$ cat src/rtl/imem_load_ctrl_if.sv
`default_nettype none
// ============================================================================
// Module   : imem_load_ctrl_if
// Brief    : Byte-stream, CPU fetch and instruction-memory write signals of
//            the instruction-memory load controller, grouped in one bundle.
//            load_err exists only when IMEM_LOAD_CHECKSUM_EN is defined.
// Revision : 1.0 - initial release
// ============================================================================
interface imem_load_ctrl_if #(
  parameter int ADDR_W = 4
);
  logic              load_start;
  logic [7:0]        byte_in;
  logic              byte_valid;
  logic              byte_ready;
  logic [31:0]       cpu_pc;
  logic              cpu_stall;
  logic [ADDR_W-1:0] mem_addr;
  logic              mem_we;
  logic [31:0]       mem_wdata;
  logic              load_done;
`ifdef IMEM_LOAD_CHECKSUM_EN
  logic              load_err;
`endif

  // System side: byte source, CPU and memory observer
  modport master (
    output load_start, byte_in, byte_valid, cpu_pc,
    input  byte_ready, cpu_stall, mem_addr, mem_we, mem_wdata, load_done
`ifdef IMEM_LOAD_CHECKSUM_EN
    , input load_err
`endif
  );

  // Controller side
  modport slave (
    input  load_start, byte_in, byte_valid, cpu_pc,
    output byte_ready, cpu_stall, mem_addr, mem_we, mem_wdata, load_done
`ifdef IMEM_LOAD_CHECKSUM_EN
    , output load_err
`endif
  );
endinterface
`default_nettype wire

$ cat src/rtl/imem_load_ctrl.sv
`default_nettype none
// ============================================================================
// Module   : imem_load_ctrl
// Brief    : Owns the instruction-memory address/write port. Streams a
//            program in as bytes, packs little-endian 32-bit words, writes
//            them from word 0 upward while stalling the CPU, then hands the
//            address port back to the CPU fetch path (PC >> 2).
//            Optional macro IMEM_LOAD_CHECKSUM_EN adds a trailing checksum
//            word and the load_err output.
// Revision : 1.0 - initial release
// ============================================================================
module imem_load_ctrl #(
  parameter int ADDR_W     = 4,
  parameter int LOAD_WORDS = 16
) (
  input  logic              clk,
  input  logic              reset,
  imem_load_ctrl_if.slave   bus
);

`ifdef IMEM_LOAD_CHECKSUM_EN
  typedef enum logic [2:0] {
    S_IDLE  = 3'd0,
    S_LOAD  = 3'd1,
    S_WRITE = 3'd2,
    S_CHECK = 3'd3,
    S_DONE  = 3'd4
  } state_t;
`else
  typedef enum logic [1:0] {
    S_IDLE  = 2'd0,
    S_LOAD  = 2'd1,
    S_WRITE = 2'd2,
    S_DONE  = 2'd3
  } state_t;
`endif

  // One extra bit so a full-depth image terminates without wrapping to 0
  localparam logic [ADDR_W:0] c_LOAD_WORDS = (ADDR_W+1)'(LOAD_WORDS);
  localparam logic [ADDR_W:0] c_WORD_ONE   = (ADDR_W+1)'(1);

  state_t            r_state;
  logic              r_byte_ready;
  logic              r_cpu_stall;
  logic              r_mem_we;
  logic [31:0]       r_mem_wdata;
  logic              r_load_done;
  logic [1:0]        r_byte_cnt;
  logic [ADDR_W:0]   r_word_cnt;
  // Lanes 0..2 of the word being assembled; lane 3 comes straight from byte_in
  logic [23:0]       r_word;
`ifdef IMEM_LOAD_CHECKSUM_EN
  logic [31:0]       r_sum;
  logic              r_load_err;
`endif

  logic              w_xfer;
  logic [31:0]       w_word_full;
  logic [ADDR_W:0]   w_word_cnt_nxt;
  logic              w_unused_pc;

  assign w_xfer         = bus.byte_valid & r_byte_ready;
  assign w_word_full    = {bus.byte_in, r_word};
  assign w_word_cnt_nxt = r_word_cnt + c_WORD_ONE;
  // Byte offset and PC bits above the memory depth are deliberately dropped
  assign w_unused_pc    = ^{bus.cpu_pc[31:ADDR_W+2], bus.cpu_pc[1:0]};

  // CPU fetch owns the address port only while idle
  assign bus.mem_addr   = (r_state == S_IDLE) ? bus.cpu_pc[ADDR_W+1:2]
                                              : r_word_cnt[ADDR_W-1:0];
  assign bus.byte_ready = r_byte_ready;
  assign bus.cpu_stall  = r_cpu_stall;
  assign bus.mem_we     = r_mem_we;
  assign bus.mem_wdata  = r_mem_wdata;
  assign bus.load_done  = r_load_done;
`ifdef IMEM_LOAD_CHECKSUM_EN
  assign bus.load_err   = r_load_err;
`endif

  // Load sequencer: byte assembly, word writes and registered handshake outputs
  always_ff @(posedge clk) begin
    if (reset) begin
      r_state      <= S_IDLE;
      r_byte_ready <= 1'b0;
      r_cpu_stall  <= 1'b0;
      r_mem_we     <= 1'b0;
      r_mem_wdata  <= 32'd0;
      r_load_done  <= 1'b0;
      r_byte_cnt   <= 2'd0;
      r_word_cnt   <= '0;
      r_word       <= 24'd0;
`ifdef IMEM_LOAD_CHECKSUM_EN
      r_sum        <= 32'd0;
      r_load_err   <= 1'b0;
`endif
    end else begin
      // Strobes default low; only the transitions below raise them
      r_mem_we    <= 1'b0;
      r_load_done <= 1'b0;

      // Lane placement for bytes 0..2 in both LOAD and CHECK
      if (w_xfer) begin
        case (r_byte_cnt)
          2'd0:    r_word[7:0]   <= bus.byte_in;
          2'd1:    r_word[15:8]  <= bus.byte_in;
          2'd2:    r_word[23:16] <= bus.byte_in;
          default: ;
        endcase
        r_byte_cnt <= r_byte_cnt + 2'd1;
      end

      case (r_state)
        S_IDLE: begin
          r_cpu_stall <= 1'b0;
          if (bus.load_start) begin
            r_state      <= S_LOAD;
            r_byte_ready <= 1'b1;
            r_cpu_stall  <= 1'b1;
            r_byte_cnt   <= 2'd0;
            r_word_cnt   <= '0;
            r_word       <= 24'd0;
`ifdef IMEM_LOAD_CHECKSUM_EN
            r_sum        <= 32'd0;
            r_load_err   <= 1'b0;
`endif
          end
        end

        S_LOAD: begin
          if (w_xfer && (r_byte_cnt == 2'd3)) begin
            r_mem_wdata  <= w_word_full;
            r_mem_we     <= 1'b1;
            r_byte_ready <= 1'b0;
            r_state      <= S_WRITE;
          end
        end

        S_WRITE: begin
          r_word_cnt <= w_word_cnt_nxt;
`ifdef IMEM_LOAD_CHECKSUM_EN
          r_sum      <= r_sum + r_mem_wdata;
`endif
          if (w_word_cnt_nxt == c_LOAD_WORDS) begin
`ifdef IMEM_LOAD_CHECKSUM_EN
            r_state      <= S_CHECK;
            r_byte_ready <= 1'b1;
`else
            r_state      <= S_DONE;
            r_load_done  <= 1'b1;
`endif
          end else begin
            r_state      <= S_LOAD;
            r_byte_ready <= 1'b1;
          end
        end

`ifdef IMEM_LOAD_CHECKSUM_EN
        S_CHECK: begin
          if (w_xfer && (r_byte_cnt == 2'd3)) begin
            r_load_err   <= (w_word_full != r_sum);
            r_byte_ready <= 1'b0;
            r_load_done  <= 1'b1;
            r_state      <= S_DONE;
          end
        end
`endif

        S_DONE: begin
          r_state     <= S_IDLE;
          r_cpu_stall <= 1'b0;
        end

        default: begin
          r_state      <= S_IDLE;
          r_byte_ready <= 1'b0;
          r_cpu_stall  <= 1'b0;
        end
      endcase
    end
  end

endmodule
`default_nettype wire

$ cat src/flat_wrapper.sv
// flat-port wrapper written by rule: the top's interface ports become plain ports
module imem_load_ctrl_flat 
#(
  parameter int ADDR_W     = 4,
  parameter int LOAD_WORDS = 16
)
  (clk, reset, bus_load_start, bus_byte_in, bus_byte_valid, bus_cpu_pc, bus_byte_ready, bus_cpu_stall, bus_mem_addr, bus_mem_we, bus_mem_wdata, bus_load_done);
  imem_load_ctrl_if #(.ADDR_W(ADDR_W)) bus_i ();
  input  logic clk;
  input  logic reset;
  input wire logic [$bits(bus_i.load_start)-1:0] bus_load_start;
  input wire logic [$bits(bus_i.byte_in)-1:0] bus_byte_in;
  input wire logic [$bits(bus_i.byte_valid)-1:0] bus_byte_valid;
  input wire logic [$bits(bus_i.cpu_pc)-1:0] bus_cpu_pc;
  output wire logic [$bits(bus_i.byte_ready)-1:0] bus_byte_ready;
  output wire logic [$bits(bus_i.cpu_stall)-1:0] bus_cpu_stall;
  output wire logic [$bits(bus_i.mem_addr)-1:0] bus_mem_addr;
  output wire logic [$bits(bus_i.mem_we)-1:0] bus_mem_we;
  output wire logic [$bits(bus_i.mem_wdata)-1:0] bus_mem_wdata;
  output wire logic [$bits(bus_i.load_done)-1:0] bus_load_done;
  assign bus_i.load_start = bus_load_start;
  assign bus_i.byte_in = bus_byte_in;
  assign bus_i.byte_valid = bus_byte_valid;
  assign bus_i.cpu_pc = bus_cpu_pc;
  assign bus_byte_ready = bus_i.byte_ready;
  assign bus_cpu_stall = bus_i.cpu_stall;
  assign bus_mem_addr = bus_i.mem_addr;
  assign bus_mem_we = bus_i.mem_we;
  assign bus_mem_wdata = bus_i.mem_wdata;
  assign bus_load_done = bus_i.load_done;
  imem_load_ctrl #(.ADDR_W(ADDR_W), .LOAD_WORDS(LOAD_WORDS)) u_core (.clk(clk), .reset(reset), .bus(bus_i));
endmodule
$ cat config.mk
export PLATFORM = asap7
export DESIGN_NAME = imem_load_ctrl_flat
export DESIGN_NICKNAME = d
export VERILOG_FILES = /design/src/rtl/imem_load_ctrl_if.sv /design/src/rtl/imem_load_ctrl.sv /design/src/flat_wrapper.sv
export SDC_FILE = /design/constraint.sdc
export NUM_CORES = 1
export LEC_CHECK = 0
export BUFFER_PORTS_ARGS = -buffer_cell BUFx4_ASAP7_75t_R
export CAP_MARGIN = 20
export CORE_UTILIZATION = 58
export CORNER = TC
export DETAILED_ROUTE_END_ITERATION = 16
export GPL_TIMING_DRIVEN = 0
export MAX_ROUTING_LAYER = M5
export PLACE_DENSITY_LB_ADDON = 0.3
export SYNTH_ARGS = -nofsm -noshare
export SYNTH_HDL_FRONTEND = slang
export SYNTH_SLANG_ARGS = --single-unit
export TNS_END_PERCENT = 20
$ cat constraint.sdc
# times in ps, capacitances in fF
create_clock -name clk -period 525 [get_ports clk]
set_clock_uncertainty 20 [all_clocks]
set_input_delay 52.5 -clock clk [delete_from_list [all_inputs] [get_ports clk]]
set_output_delay 52.5 -clock clk [all_outputs]
set_load 0.5 [all_outputs]
# [Yosys cells after proc, flatten, opt, wreduce, memory -nomap -nowiden]
# Index checks and enable logic that the tools add are counted.
# Widths: inputs -> output; s select.
[classes] addsub=2 n_eq_ne=10 muxes=24 n_bitwise=3 n_reduce_logical=12
[ops] operator="$mux 24" n=3
[ops] operator="$mux 8" n=3
[ops] operator="$mux 2" n=6
[ops] operator="$pmux 5 s2" n=1
[ops] operator="$eq 2x2->1 const B" n=4
[ops] operator="$pmux 2 s4" n=1
[ops] operator="$mux 1" n=6
[ops] operator="$reduce_and 2->1" n=3
[ops] operator="$add 5x1->5 const B" n=1
[ops] operator="$eq 5x5->1 const B" n=1
[ops] operator="$mux 5" n=1
[ops] operator="$eq 2x1->1 const B" n=2
[ops] operator="$logic_not 2->1" n=2
[ops] operator="$mux 4" n=1
[ops] operator="$ne 2x2->1 const B" n=2
[ops] operator="$reduce_and 4->1" n=1
[ops] operator="$reduce_bool 2->1" n=2
[ops] operator="$reduce_or 2->1" n=2
[ops] operator="$pmux 1 s3" n=1
[ops] operator="$reduce_bool 3->1" n=1
[ops] operator="$add 2x1->2 const B" n=1
[ops] operator="$ne 2x1->1 const B" n=1
[ops] operator="$not 1->1" n=2
[ops] operator="$pmux 1 s2" n=1
[ops] operator="other kinds (2)" n=2
[word_totals] reg_bits=69 input_bits=44 out_inout_bits=40 word_cells=60

# [Depth between registers and ports, before layout]
# Gate-level depths: netlist of run 1.
[depth] depth_word=5 ltp_mapped=6

# [Worst setup path before layout of run 1]
# Ideal clock, no wire load.
[synth_timing] path_kind="reg2reg" from="register u_core.r_word_cnt[0]" to="register u_core.r_load_done, in the netlist u_core.bus.load_done" setup_time_ps=20.2 arrival_time_ps=207.7 setup_slack_ps=277.1 stages_incl_launch_ff=5 synth_period_minus_slack_ps=247.9 cell_sequence="DFFHQNx1 -> OR2x6 -> OR5x1 -> OR3x1 -> INVx1"
[synth_between] elab_chain_cells=3
[synth_rtl] item="from (decl)" line_no="imem_load_ctrl.sv:49" text="logic [ADDR_W:0] r_word_cnt;"
[synth_rtl] item="from (signal assigned)" line_no="imem_load_ctrl.sv:139" text="r_word_cnt <= w_word_cnt_nxt;"
[synth_rtl] item="$add 5x1->5" line_no="imem_load_ctrl.sv:64" text="assign w_word_cnt_nxt = r_word_cnt + c_WORD_ONE;"
[synth_rtl] item="$eq 5x5->1" line_no="imem_load_ctrl.sv:143" text="if (w_word_cnt_nxt == c_LOAD_WORDS) begin"
[synth_rtl] item="$mux 1" line_no="imem_load_ctrl.sv:143"
[synth_rtl] item="to (signal assigned)" line_no="imem_load_ctrl.sv:88" text="r_load_done <= 1'b0;"
[synth_rtl] item="to (signal assigned)" line_no="imem_load_ctrl.sv:99" text="r_load_done <= 1'b0;"
[synth_rtl] item="to (signal assigned)" line_no="imem_load_ctrl.sv:149" text="r_load_done <= 1'b1;"
[synth_rtl] item="to (decl)" line_no="imem_load_ctrl.sv:47" text="logic r_load_done;"
# No other way between the ends.
# A chain may end at the register's enable or synchronous reset.

# [Worst setup path after layout of run 1]
[layout_timing] from="register u_core.r_state[1]" to="output bus_mem_addr[3]"
[layout_between] elab_chain_cells=2
[layout_rtl] item="from (decl)" line_no="imem_load_ctrl.sv:42" text="state_t r_state;"
[layout_rtl] item="from (signal assigned)" line_no="imem_load_ctrl.sv:83" text="r_state <= S_IDLE;"
[layout_rtl] item="from (signal assigned)" line_no="imem_load_ctrl.sv:116" text="r_state <= S_LOAD;"
[layout_rtl] item="from (signal assigned)" line_no="imem_load_ctrl.sv:134" text="r_state <= S_WRITE;"
[layout_rtl] item="$logic_not 2->1" line_no="imem_load_ctrl.sv:69" text="assign bus.mem_addr = (r_state == S_IDLE) ? bus.cpu_pc[ADDR_W+1:2]"
[layout_rtl] item="$mux 4" line_no="imem_load_ctrl.sv:69"
[layout_rtl] item="to (decl)" line_no="flat_wrapper.sv:17" text="output wire logic [$bits(bus_i.mem_addr)-1:0] bus_mem_addr;"
# No other way between the ends.

==> impl_metrics.toml, run 1 <==
[outcome]
status = "finished, final reports clean"

[power]
power.total_mw = 0.285
vdd_drop_max_uv = 1390
p_int_mw = 0.213
p_switching_mw = 0.0714
pwr_density_cell_nw_per_um2 = 5520
p_comb_frac = 0.080
p_leak_nw = 55.9
share_seq_of_total_power = 0.553
switching_share = 0.251
pwr-share-clk = 0.367

[drt]
vias_per_cell = 6.41
drtIter0Drc = 95
vias = 2967
wl_per_cell_um = 1.69
drtAntennaViolNets = 0
totalWireLength_um = 784
drc = 0
firstDrtPassIters = 4

[global_route]
grt_max_degree = 13
grtUsageTotal = 0.116
grt_pass1_vias = 2866
grt_overflow = 0
grt_pass1_wl_mm = 1.27

[critical_path]
cpMaxStageDelayCell = "DFFHQNx1"
path_buf_inv = 2
crit_top_cell = "NAND2x1"
critPathLaunchType = "flop"
critPathMaxFanout = 10
cp_cell_sequence = "BUFx6f > NAND2x1 > NAND2x1 > OA21x2 > BUFx4"
endpoint_kind = "primary output"
critPathKind = "flop to primary output"
slowest_delay_ps = 59
cp_top_family = "flip-flops"
cp.arrival_ps = 238
required_ps = 453

[timing]
relSlewSlack = 0.791
drv_slew = 0
fin_setup_tns_ps = 0
setup_viol_count_final = 0
finalHoldViolCount = 0
post-route-period-util = 0.591
setup_slack_ps = 215
rsz0062_at_grt = "false"
period_minus_slack_ps = 310
worst_slew_pin_slew_ps = 67.0
fmax_mhz = 3220

[finish]
fillerInstances = 379
syn_to_final_growth_pct = 21.3
finalNetCount = 440
layout_common_cells = "INVx1 (69), DFFHQNx1 (69), OA211x2 (58)"
drive_gt1_frac = 0.409
antennaDiodeCount = 0

[clock_tree]
clock-sinks = 69
clkLatencyLatePin_ps = 64
cts_resized = 0
cts_max_level = 3
path_clk_slew_ps = 35
cts_root_buf = "BUFx2"
cts_buffers = 9
ctsHoldBuffers = 1
cts_tree = "built"
cts_setup_buffers = 0
cts_buffer_depth = 2

[placed_design]
place_ws_ps = 257
io_buffers = 54
gp_congestion = 0.566
place.detailed.hpwl_um = 568

[logic_synthesis]
seq_area_frac_synth = 0.473
synth_area_leader_cell = "DFFHQNx1"
yosysWarningCount = 1
ys_top_cells_by_area = "DFFHQNx1 (47%), OA211x2 (16%), AO21x1 (7.6%), NAND2x1 (7.4%), INVx1 (7.1%)"
synth.top_cell.area_share = 0.473
yosys.cell_types.count = 23
syn_nets = 374
synth_area_um2 = 42.5
syn_avg_cell_area_um2 = 0.129
syn_inst = 330
synth-seq-cells = 69

[die]
die_w_um = 10.6
row_count = 31
die-area_um2 = 112
start_util = 0.596
io_pins = 84
core_um2 = 71.4
die_h_um = 10.6

[min_path]
min-delay-path-class = "input pin to flop"

[run]
maxCapViolCount = 0
## Yosys cell counts
cell type and n:
AND2x4 1, AND3x1 6, AND4x1 1, AO21x1 37
AOI21x1 5, BUFx2 8, BUFx3 7, BUFx4f 3
BUFx6f 6, DFFHQNx1 69, INVx1 69, INVx2 1
INVx4 1, NAND2x1 36, NAND2x2 1, NOR2x1 2
OA211x2 58, OA21x2 6, OAI21x1 2, OR2x6 1
OR3x1 5, OR4x1 3, OR5x1 2
## worst paths after layout
check,start,to,slack (ps),cells past startpoint
worst max-delay path,u_core.r_state[1],bus_mem_addr[3],215,5
worst min-delay path,reset,u_core.r_state[1],3,3
worst max register to register,u_core.r_word_cnt[0],u_core.r_word_cnt[4],258,4
worst min register to register,u_core.r_word_cnt[4],u_core.r_word_cnt[4],30,1
## registers in the layout, indices dropped and copies added (netlist names), 2 cells and up
name	cells
u_core.bus.mem_wdata	32
u_core.r_byte_cnt	2
u_core.r_state	2
u_core.r_word	24
u_core.r_word_cnt	5
## through the flow
step,instances,hold WS (ps),instance area [um^2],utilization
after floorplan,330,30.4,42.5,-
after global placement,446,31.7,49.8,0.698
after detailed placement,446,31.9,49.8,0.698
after CTS,463,1.05,51.6,0.722
after global routing,463,0.277,51.6,0.722
final,463,2.66,51.6,0.722
## layout make-up
type / count / area (um^2) / area share
Clock inverter: 4 / 0.321 / 0.00622
Multi-Input combinational cell: 166 / 16.8 / 0.326
Buffer: 24 / 2.42 / 0.0469
Sequential cell: 69 / 20.1 / 0.390
Clock buffer: 12 / 1.33 / 0.0257
Tap cell: 62 / 1.81 / 0.0351
Inverter: 71 / 3.16 / 0.0614
Timing Repair Buffer: 55 / 5.58 / 0.108
## power groups by stage
stage / clock (mW) / combinational (mW) / sequential [mW]
after floorplan: 0 / 0.0145 / 0.164
final: 0.105 / 0.0228 / 0.157
after detailed placement: 0 / 0.0226 / 0.165
after global placement: 0 / 0.0224 / 0.165
after global routing: 0.109 / 0.0239 / 0.157
after CTS: 0.105 / 0.0229 / 0.157
## cell families (layout without fill, tap and decap cells)
group	Yosys count	in the layout	share of synthesized area
AOI/OAI and AO/OA	108	108	0.269
buffers and inverters	95	166	0.131
DFF	69	69	0.473
and+or+nand+nor	58	58	0.127
## tightest hold or removal path: stages
cell and delay [ps]:
BUFx2 13, BUFx2 26, AOI21x1 11
## layer usage
metal  wire length (um)  share of wire  GRT usage  vias to the layer above
M3                  375           0.48      0.174                      158
M1                    -              -          -                     1221
M5                   34          0.043     0.0372                        0
M2                  319           0.41      0.202                     1547
M6                    0              0          -                        0
M4                   55          0.070     0.0223                       41
M7                    0              0          -                        -
No activity file was read; power rests on OpenSTA's default activity.
==> inputs of run 2 (changes only) <==
- CORE_UTILIZATION: 58 -> 49
- clock period: 525 -> 265 ps (I/O delays scaled with it)
==> impl_metrics.toml, run 2 (synthesized netlist as in run 1, its figures left out) <==
[critical_path]
critPathKind = "flop to primary output"
critPathLaunchType = "flop"
cp.arrival_ps = 216
critPathMaxFanout = 6
required_ps = 219
endpoint_kind = "primary output"

[power]
p_comb_frac = 0.088
p_int_mw = 0.473
vdd_drop_max_uv = 4090
switching_share = 0.231
pwr-share-clk = 0.405
share_seq_of_total_power = 0.507
p_switching_mw = 0.142
pwr_density_cell_nw_per_um2 = 11300
p_leak_nw = 59.9
power.total_mw = 0.615

[die]
io_pins = 84
core_um2 = 85.3
die_w_um = 11.3
start_util = 0.499
die_h_um = 11.3
die-area_um2 = 128
row_count = 34

[timing]
finalHoldViolCount = 0
relSlewSlack = 0.814
setup_viol_count_final = 0
setup_slack_ps = 2.74
drv_slew = 0
fin_setup_tns_ps = 0
worst_slew_pin_slew_ps = 59.6
post-route-period-util = 0.990
rsz0062_at_grt = "true"
period_minus_slack_ps = 262
fmax_mhz = 3810

[global_route]
use_m4 = 0.0270
use_m2 = 0.184
grt_max_degree = 13
grt_pass1_wl_mm = 1.33
use_m3 = 0.163
grt_pass1_vias = 2965
grt_overflow = 0
grt.busiest_layer = "M2"
grtUsageTotal = 0.107

[clock_tree]
clkLatencyLatePin_ps = 64
cts_tree = "built"
clock-sinks = 69
cts_buffer_depth = 2
cts_buffers = 9
path_clk_slew_ps = 36
cts_max_level = 3
cts_root_buf = "BUFx2"

[drt]
drtAntennaViolNets = 0
vias_per_cell = 6.30
drc = 0
drtIter0Drc = 60
vias = 3136
totalWireLength_um = 821
firstDrtPassIters = 4
wl_per_cell_um = 1.65

[run]
maxCapViolCount = 0

[placed_design]
gp_congestion = 0.553
place.detailed.hpwl_um = 571
dp.cells = 452
io_buffers = 54
place_ws_ps = 6.98

[outcome]
status = "finished, final reports clean"

[finish]
largest_register_ffs = 32
syn_to_final_growth_pct = 28.5
layout.cells.non_filler = 498
drive_gt1_frac = 0.456
finish.utilization = 0.641
final_common_cell = "INVx1"
finalNetCount = 469
layout_common_cells = "INVx1 (69), DFFHQNx1 (68), OA211x2 (58)"
antennaDiodeCount = 0

[min_path]
min-delay-path-class = "input pin to flop"
==> run 2: cell count changes in the layout (fill, tap and decap cells not counted), moves of 2 or more <==
| cell | before | now |
|---|---|---|
| BUFx4 | 54 | 51 |
| BUFx2 | 18 | 38 |
| BUFx3 | 7 | 16 |
| BUFx6f | 6 | 8 |
==> run 2: timing repair <==
action | in CTS | in global routing
pin swaps | 2 | 3
setup endpoints to repair | 4 | 47
resized for setup | 3 | 8
hold buffers | 24 | 0
gates cloned | 0 | 0
endpoints found under the hold margin | 41 | 0
setup buffers | 4 | 2
==> run 2: metrics by stage <==
stage	hold slack, ps	cell area [um^2]
global route	4.64	54.6
global placement	31.3	50.0
detailed placement	32.3	50.0
floorplan	25.9	42.5
finish	9.31	54.6
CTS	2.76	54.3
==> run 2: per-layer routing <==
layer  vias to the layer above  routed length (um)
M1                        1279                   -
M2                        1634                 327
M3                         178                 384
M4                          45                  74
M5                           0                  36
M6                           0                   0
M7                           -                   0
==> run 2: final cells by class <==
class	instances	area, um^2
Multi-Input combinational cell	166	16.9
Tap cell	68	1.98
Clock buffer	13	1.85
Clock inverter	3	0.219
Fill cell	462	30.6
Buffer	24	2.46
Sequential cell	69	20.1
Timing Repair Buffer	84	7.89
Inverter	71	3.16
==> run 2: power by group through the flow <==
| stage | registers, mW | clock network [mW] | logic, mW |
|---|---|---|---|
| detailed placement | 0.326 | 0 | 0.0448 |
| CTS | 0.312 | 0.251 | 0.0525 |
| floorplan | 0.326 | 0 | 0.0287 |
| global route | 0.312 | 0.261 | 0.0563 |
| global placement | 0.326 | 0 | 0.0444 |
| finish | 0.312 | 0.249 | 0.0540 |
==> run 2: worst paths after layout <==
check                                                end  cells past startpoint             startpoint  slack (ps)
worst max register to register  u_core.bus.mem_wdata[22]                      6  u_core.bus.byte_ready           4
worst min register to register      u_core.r_word_cnt[4]                      1   u_core.r_word_cnt[4]          31
worst min-delay path                u_core.bus.cpu_stall                      4         bus_load_start           9
worst max-delay path                     bus_mem_addr[3]                      5      u_core.r_state[1]           3
==> run 2: worst max-delay path, stage by stage, from the launching register on <==
cell,delay [ps]
DFFHQNx1,60
BUFx6f,22
NAND2x2,15
NAND2x1,14
OA21x2,25
BUFx6f,15
==> inputs of run 3 (changes only) <==
--- a/config.mk
+++ b/config.mk
@@ -11,4 +11,6 @@
 export CORNER = TC
+export CTS_BUF_LIST = BUFx16f_ASAP7_75t_R
 export DETAILED_ROUTE_END_ITERATION = 16
 export GPL_TIMING_DRIVEN = 0
+export HOLD_SLACK_MARGIN = 10.0
 export MAX_ROUTING_LAYER = M5
--- a/constraint.sdc
+++ b/constraint.sdc
@@ -5,2 +5,2 @@
 set_output_delay 26.5 -clock clk [all_outputs]
-set_load 0.5 [all_outputs]
+set_load 2 [all_outputs]
==> impl_metrics.toml, run 3 (synthesized netlist as in run 1, its figures left out) <==
[run]
maxCapViolCount = 0

[die]
die_w_um = 11.3
io_pins = 84
start_util = 0.499
row_count = 34
die-area_um2 = 128
die_h_um = 11.3
core_um2 = 85.3

[power]
pwr_density_cell_nw_per_um2 = 14500
pwr-share-clk = 0.538
p_leak_nw = 60.9
p_comb_frac = 0.062
share_seq_of_total_power = 0.400
vdd_drop_max_uv = 4980
p_switching_mw = 0.168
switching_share = 0.211
p_int_mw = 0.630

[timing]
setup_viol_count_final = 0
rsz0062_at_grt = "false"
fin_setup_tns_ps = 0
post-route-period-util = 0.974
relSlewSlack = 0.798
period_minus_slack_ps = 258
fmax_mhz = 3880
drv_slew = 0
worst_slew_pin_slew_ps = 64.6
finalHoldViolCount = 0

[critical_path]
cp.arrival_ps = 277
worstReg2RegStart = "u_core.r_word_cnt[0]"
required_ps = 284
startpoint = "u_core.r_word_cnt[0]"
critPathLaunchType = "flop"
critPathMaxFanout = 6
endpoint_kind = "flop"
critPathKind = "flop to flop"

[finish]
fillerInstances = 424
register_area_um2 = 20.1
antennaDiodeCount = 0
largest_register_ffs = 32
drive_gt1_frac = 0.429
layout_common_cells = "INVx1 (69), DFFHQNx1 (69), OA211x2 (58)"
final_area_um2 = 54.9
multi_input_area_um2 = 16.9
finalNetCount = 452
syn_to_final_growth_pct = 29.1

[outcome]
status = "finished, final reports clean"

[global_route]
grt_max_degree = 13
grt_pass1_wl_mm = 1.31
grt_overflow = 0
grt_pass1_vias = 2921
grtUsageTotal = 0.106

[drt]
firstDrtPassIters = 4
wl_per_cell_um = 1.67
totalWireLength_um = 805
vias_per_cell = 6.35
drc = 0
vias = 3055
drtAntennaViolNets = 0
drtIter0Drc = 89

[min_path]
min-delay-start = "reset"
min-delay-path-class = "input pin to flop"

[clock_tree]
clock-sinks = 69
clkLatencyLatePin_ps = 47
cts_buffer_depth = 2
cts_setup_buffers = 0
path_clk_slew_ps = 11
cts_buffers = 9
cts_max_level = 3
cts_root_buf = "BUFx16f"
cts_tree = "built"

[placed_design]
io_buffers = 54
gp_congestion = 0.553
place.detailed.hpwl_um = 571
placed_area_um2 = 50.0
-- run 3: metal layers --
metal | part of all wire | wire, um | vias to the layer above | global-route usage
M5 | 0.043 | 35 | 0 | 0.0320
M4 | 0.087 | 70 | 39 | 0.0302
M3 | 0.46 | 374 | 160 | 0.159
M6 | 0 | 0 | 0 | -
M1 | - | - | 1245 | -
M2 | 0.40 | 324 | 1611 | 0.180
M7 | 0 | 0 | - | -
-- run 3: timing repair --
| item | in CTS | in global routing |
|---|---|---|
| endpoints found under the hold margin | 39 | 0 |
| resized for setup | 0 | 1 |
| hold buffers | 13 | 0 |
| endpoints found under the setup margin | 0 | 2 |
-- run 3: final cells by class --
type / instances / area share
clock buffers: 11 / 0.0643
repair buffers: 67 / 0.118
flip-flops and latches: 69 / 0.367
plain buffers: 24 / 0.0441
well taps: 68 / 0.0361
multi-input cells: 166 / 0.308
inverters: 71 / 0.0576
clock inverters: 5 / 0.00611
-- run 3: final timing paths --
check,end,slack [ps],cells after the start
setup / recovery,u_core.bus.byte_ready,7,4
hold / removal,u_core.r_word_cnt[4],12,4
setup reg to reg,u_core.bus.byte_ready,7,4
hold reg to reg,u_core.r_word_cnt[4],32,1
-- run 3: power by group through the flow --
stage / sequential, mW / clock, mW / combinational, mW
6_report: 0.319 / 0.429 / 0.0497
5_1_grt: 0.319 / 0.443 / 0.0518
4_1_cts: 0.319 / 0.433 / 0.0495
3_5_place_dp: 0.326 / 0 / 0.0462
3_3_place_gp: 0.326 / 0 / 0.0458
2_1_floorplan: 0.326 / 0 / 0.0301
-- run 3: worst max-delay path: stages, from the launching register on --
cell and delay (ps):
DFFHQNx1 73, OR2x6 41, OR5x1 57, OA21x2 29, OA211x2 31
-- run 3: through the flow --
stage	hold WS (ps)	power, mW	utilization	std cells	setup WS, ps
floorplan	25.9	0.356	-	330	17.1
global placement	31.3	0.372	0.587	452	7.25
detailed placement	32.3	0.372	0.587	452	6.98
CTS	10.3	0.801	0.643	481	1.97
global route	12.6	0.814	0.644	481	2.47
finish	11.6	0.798	0.644	481	7.00
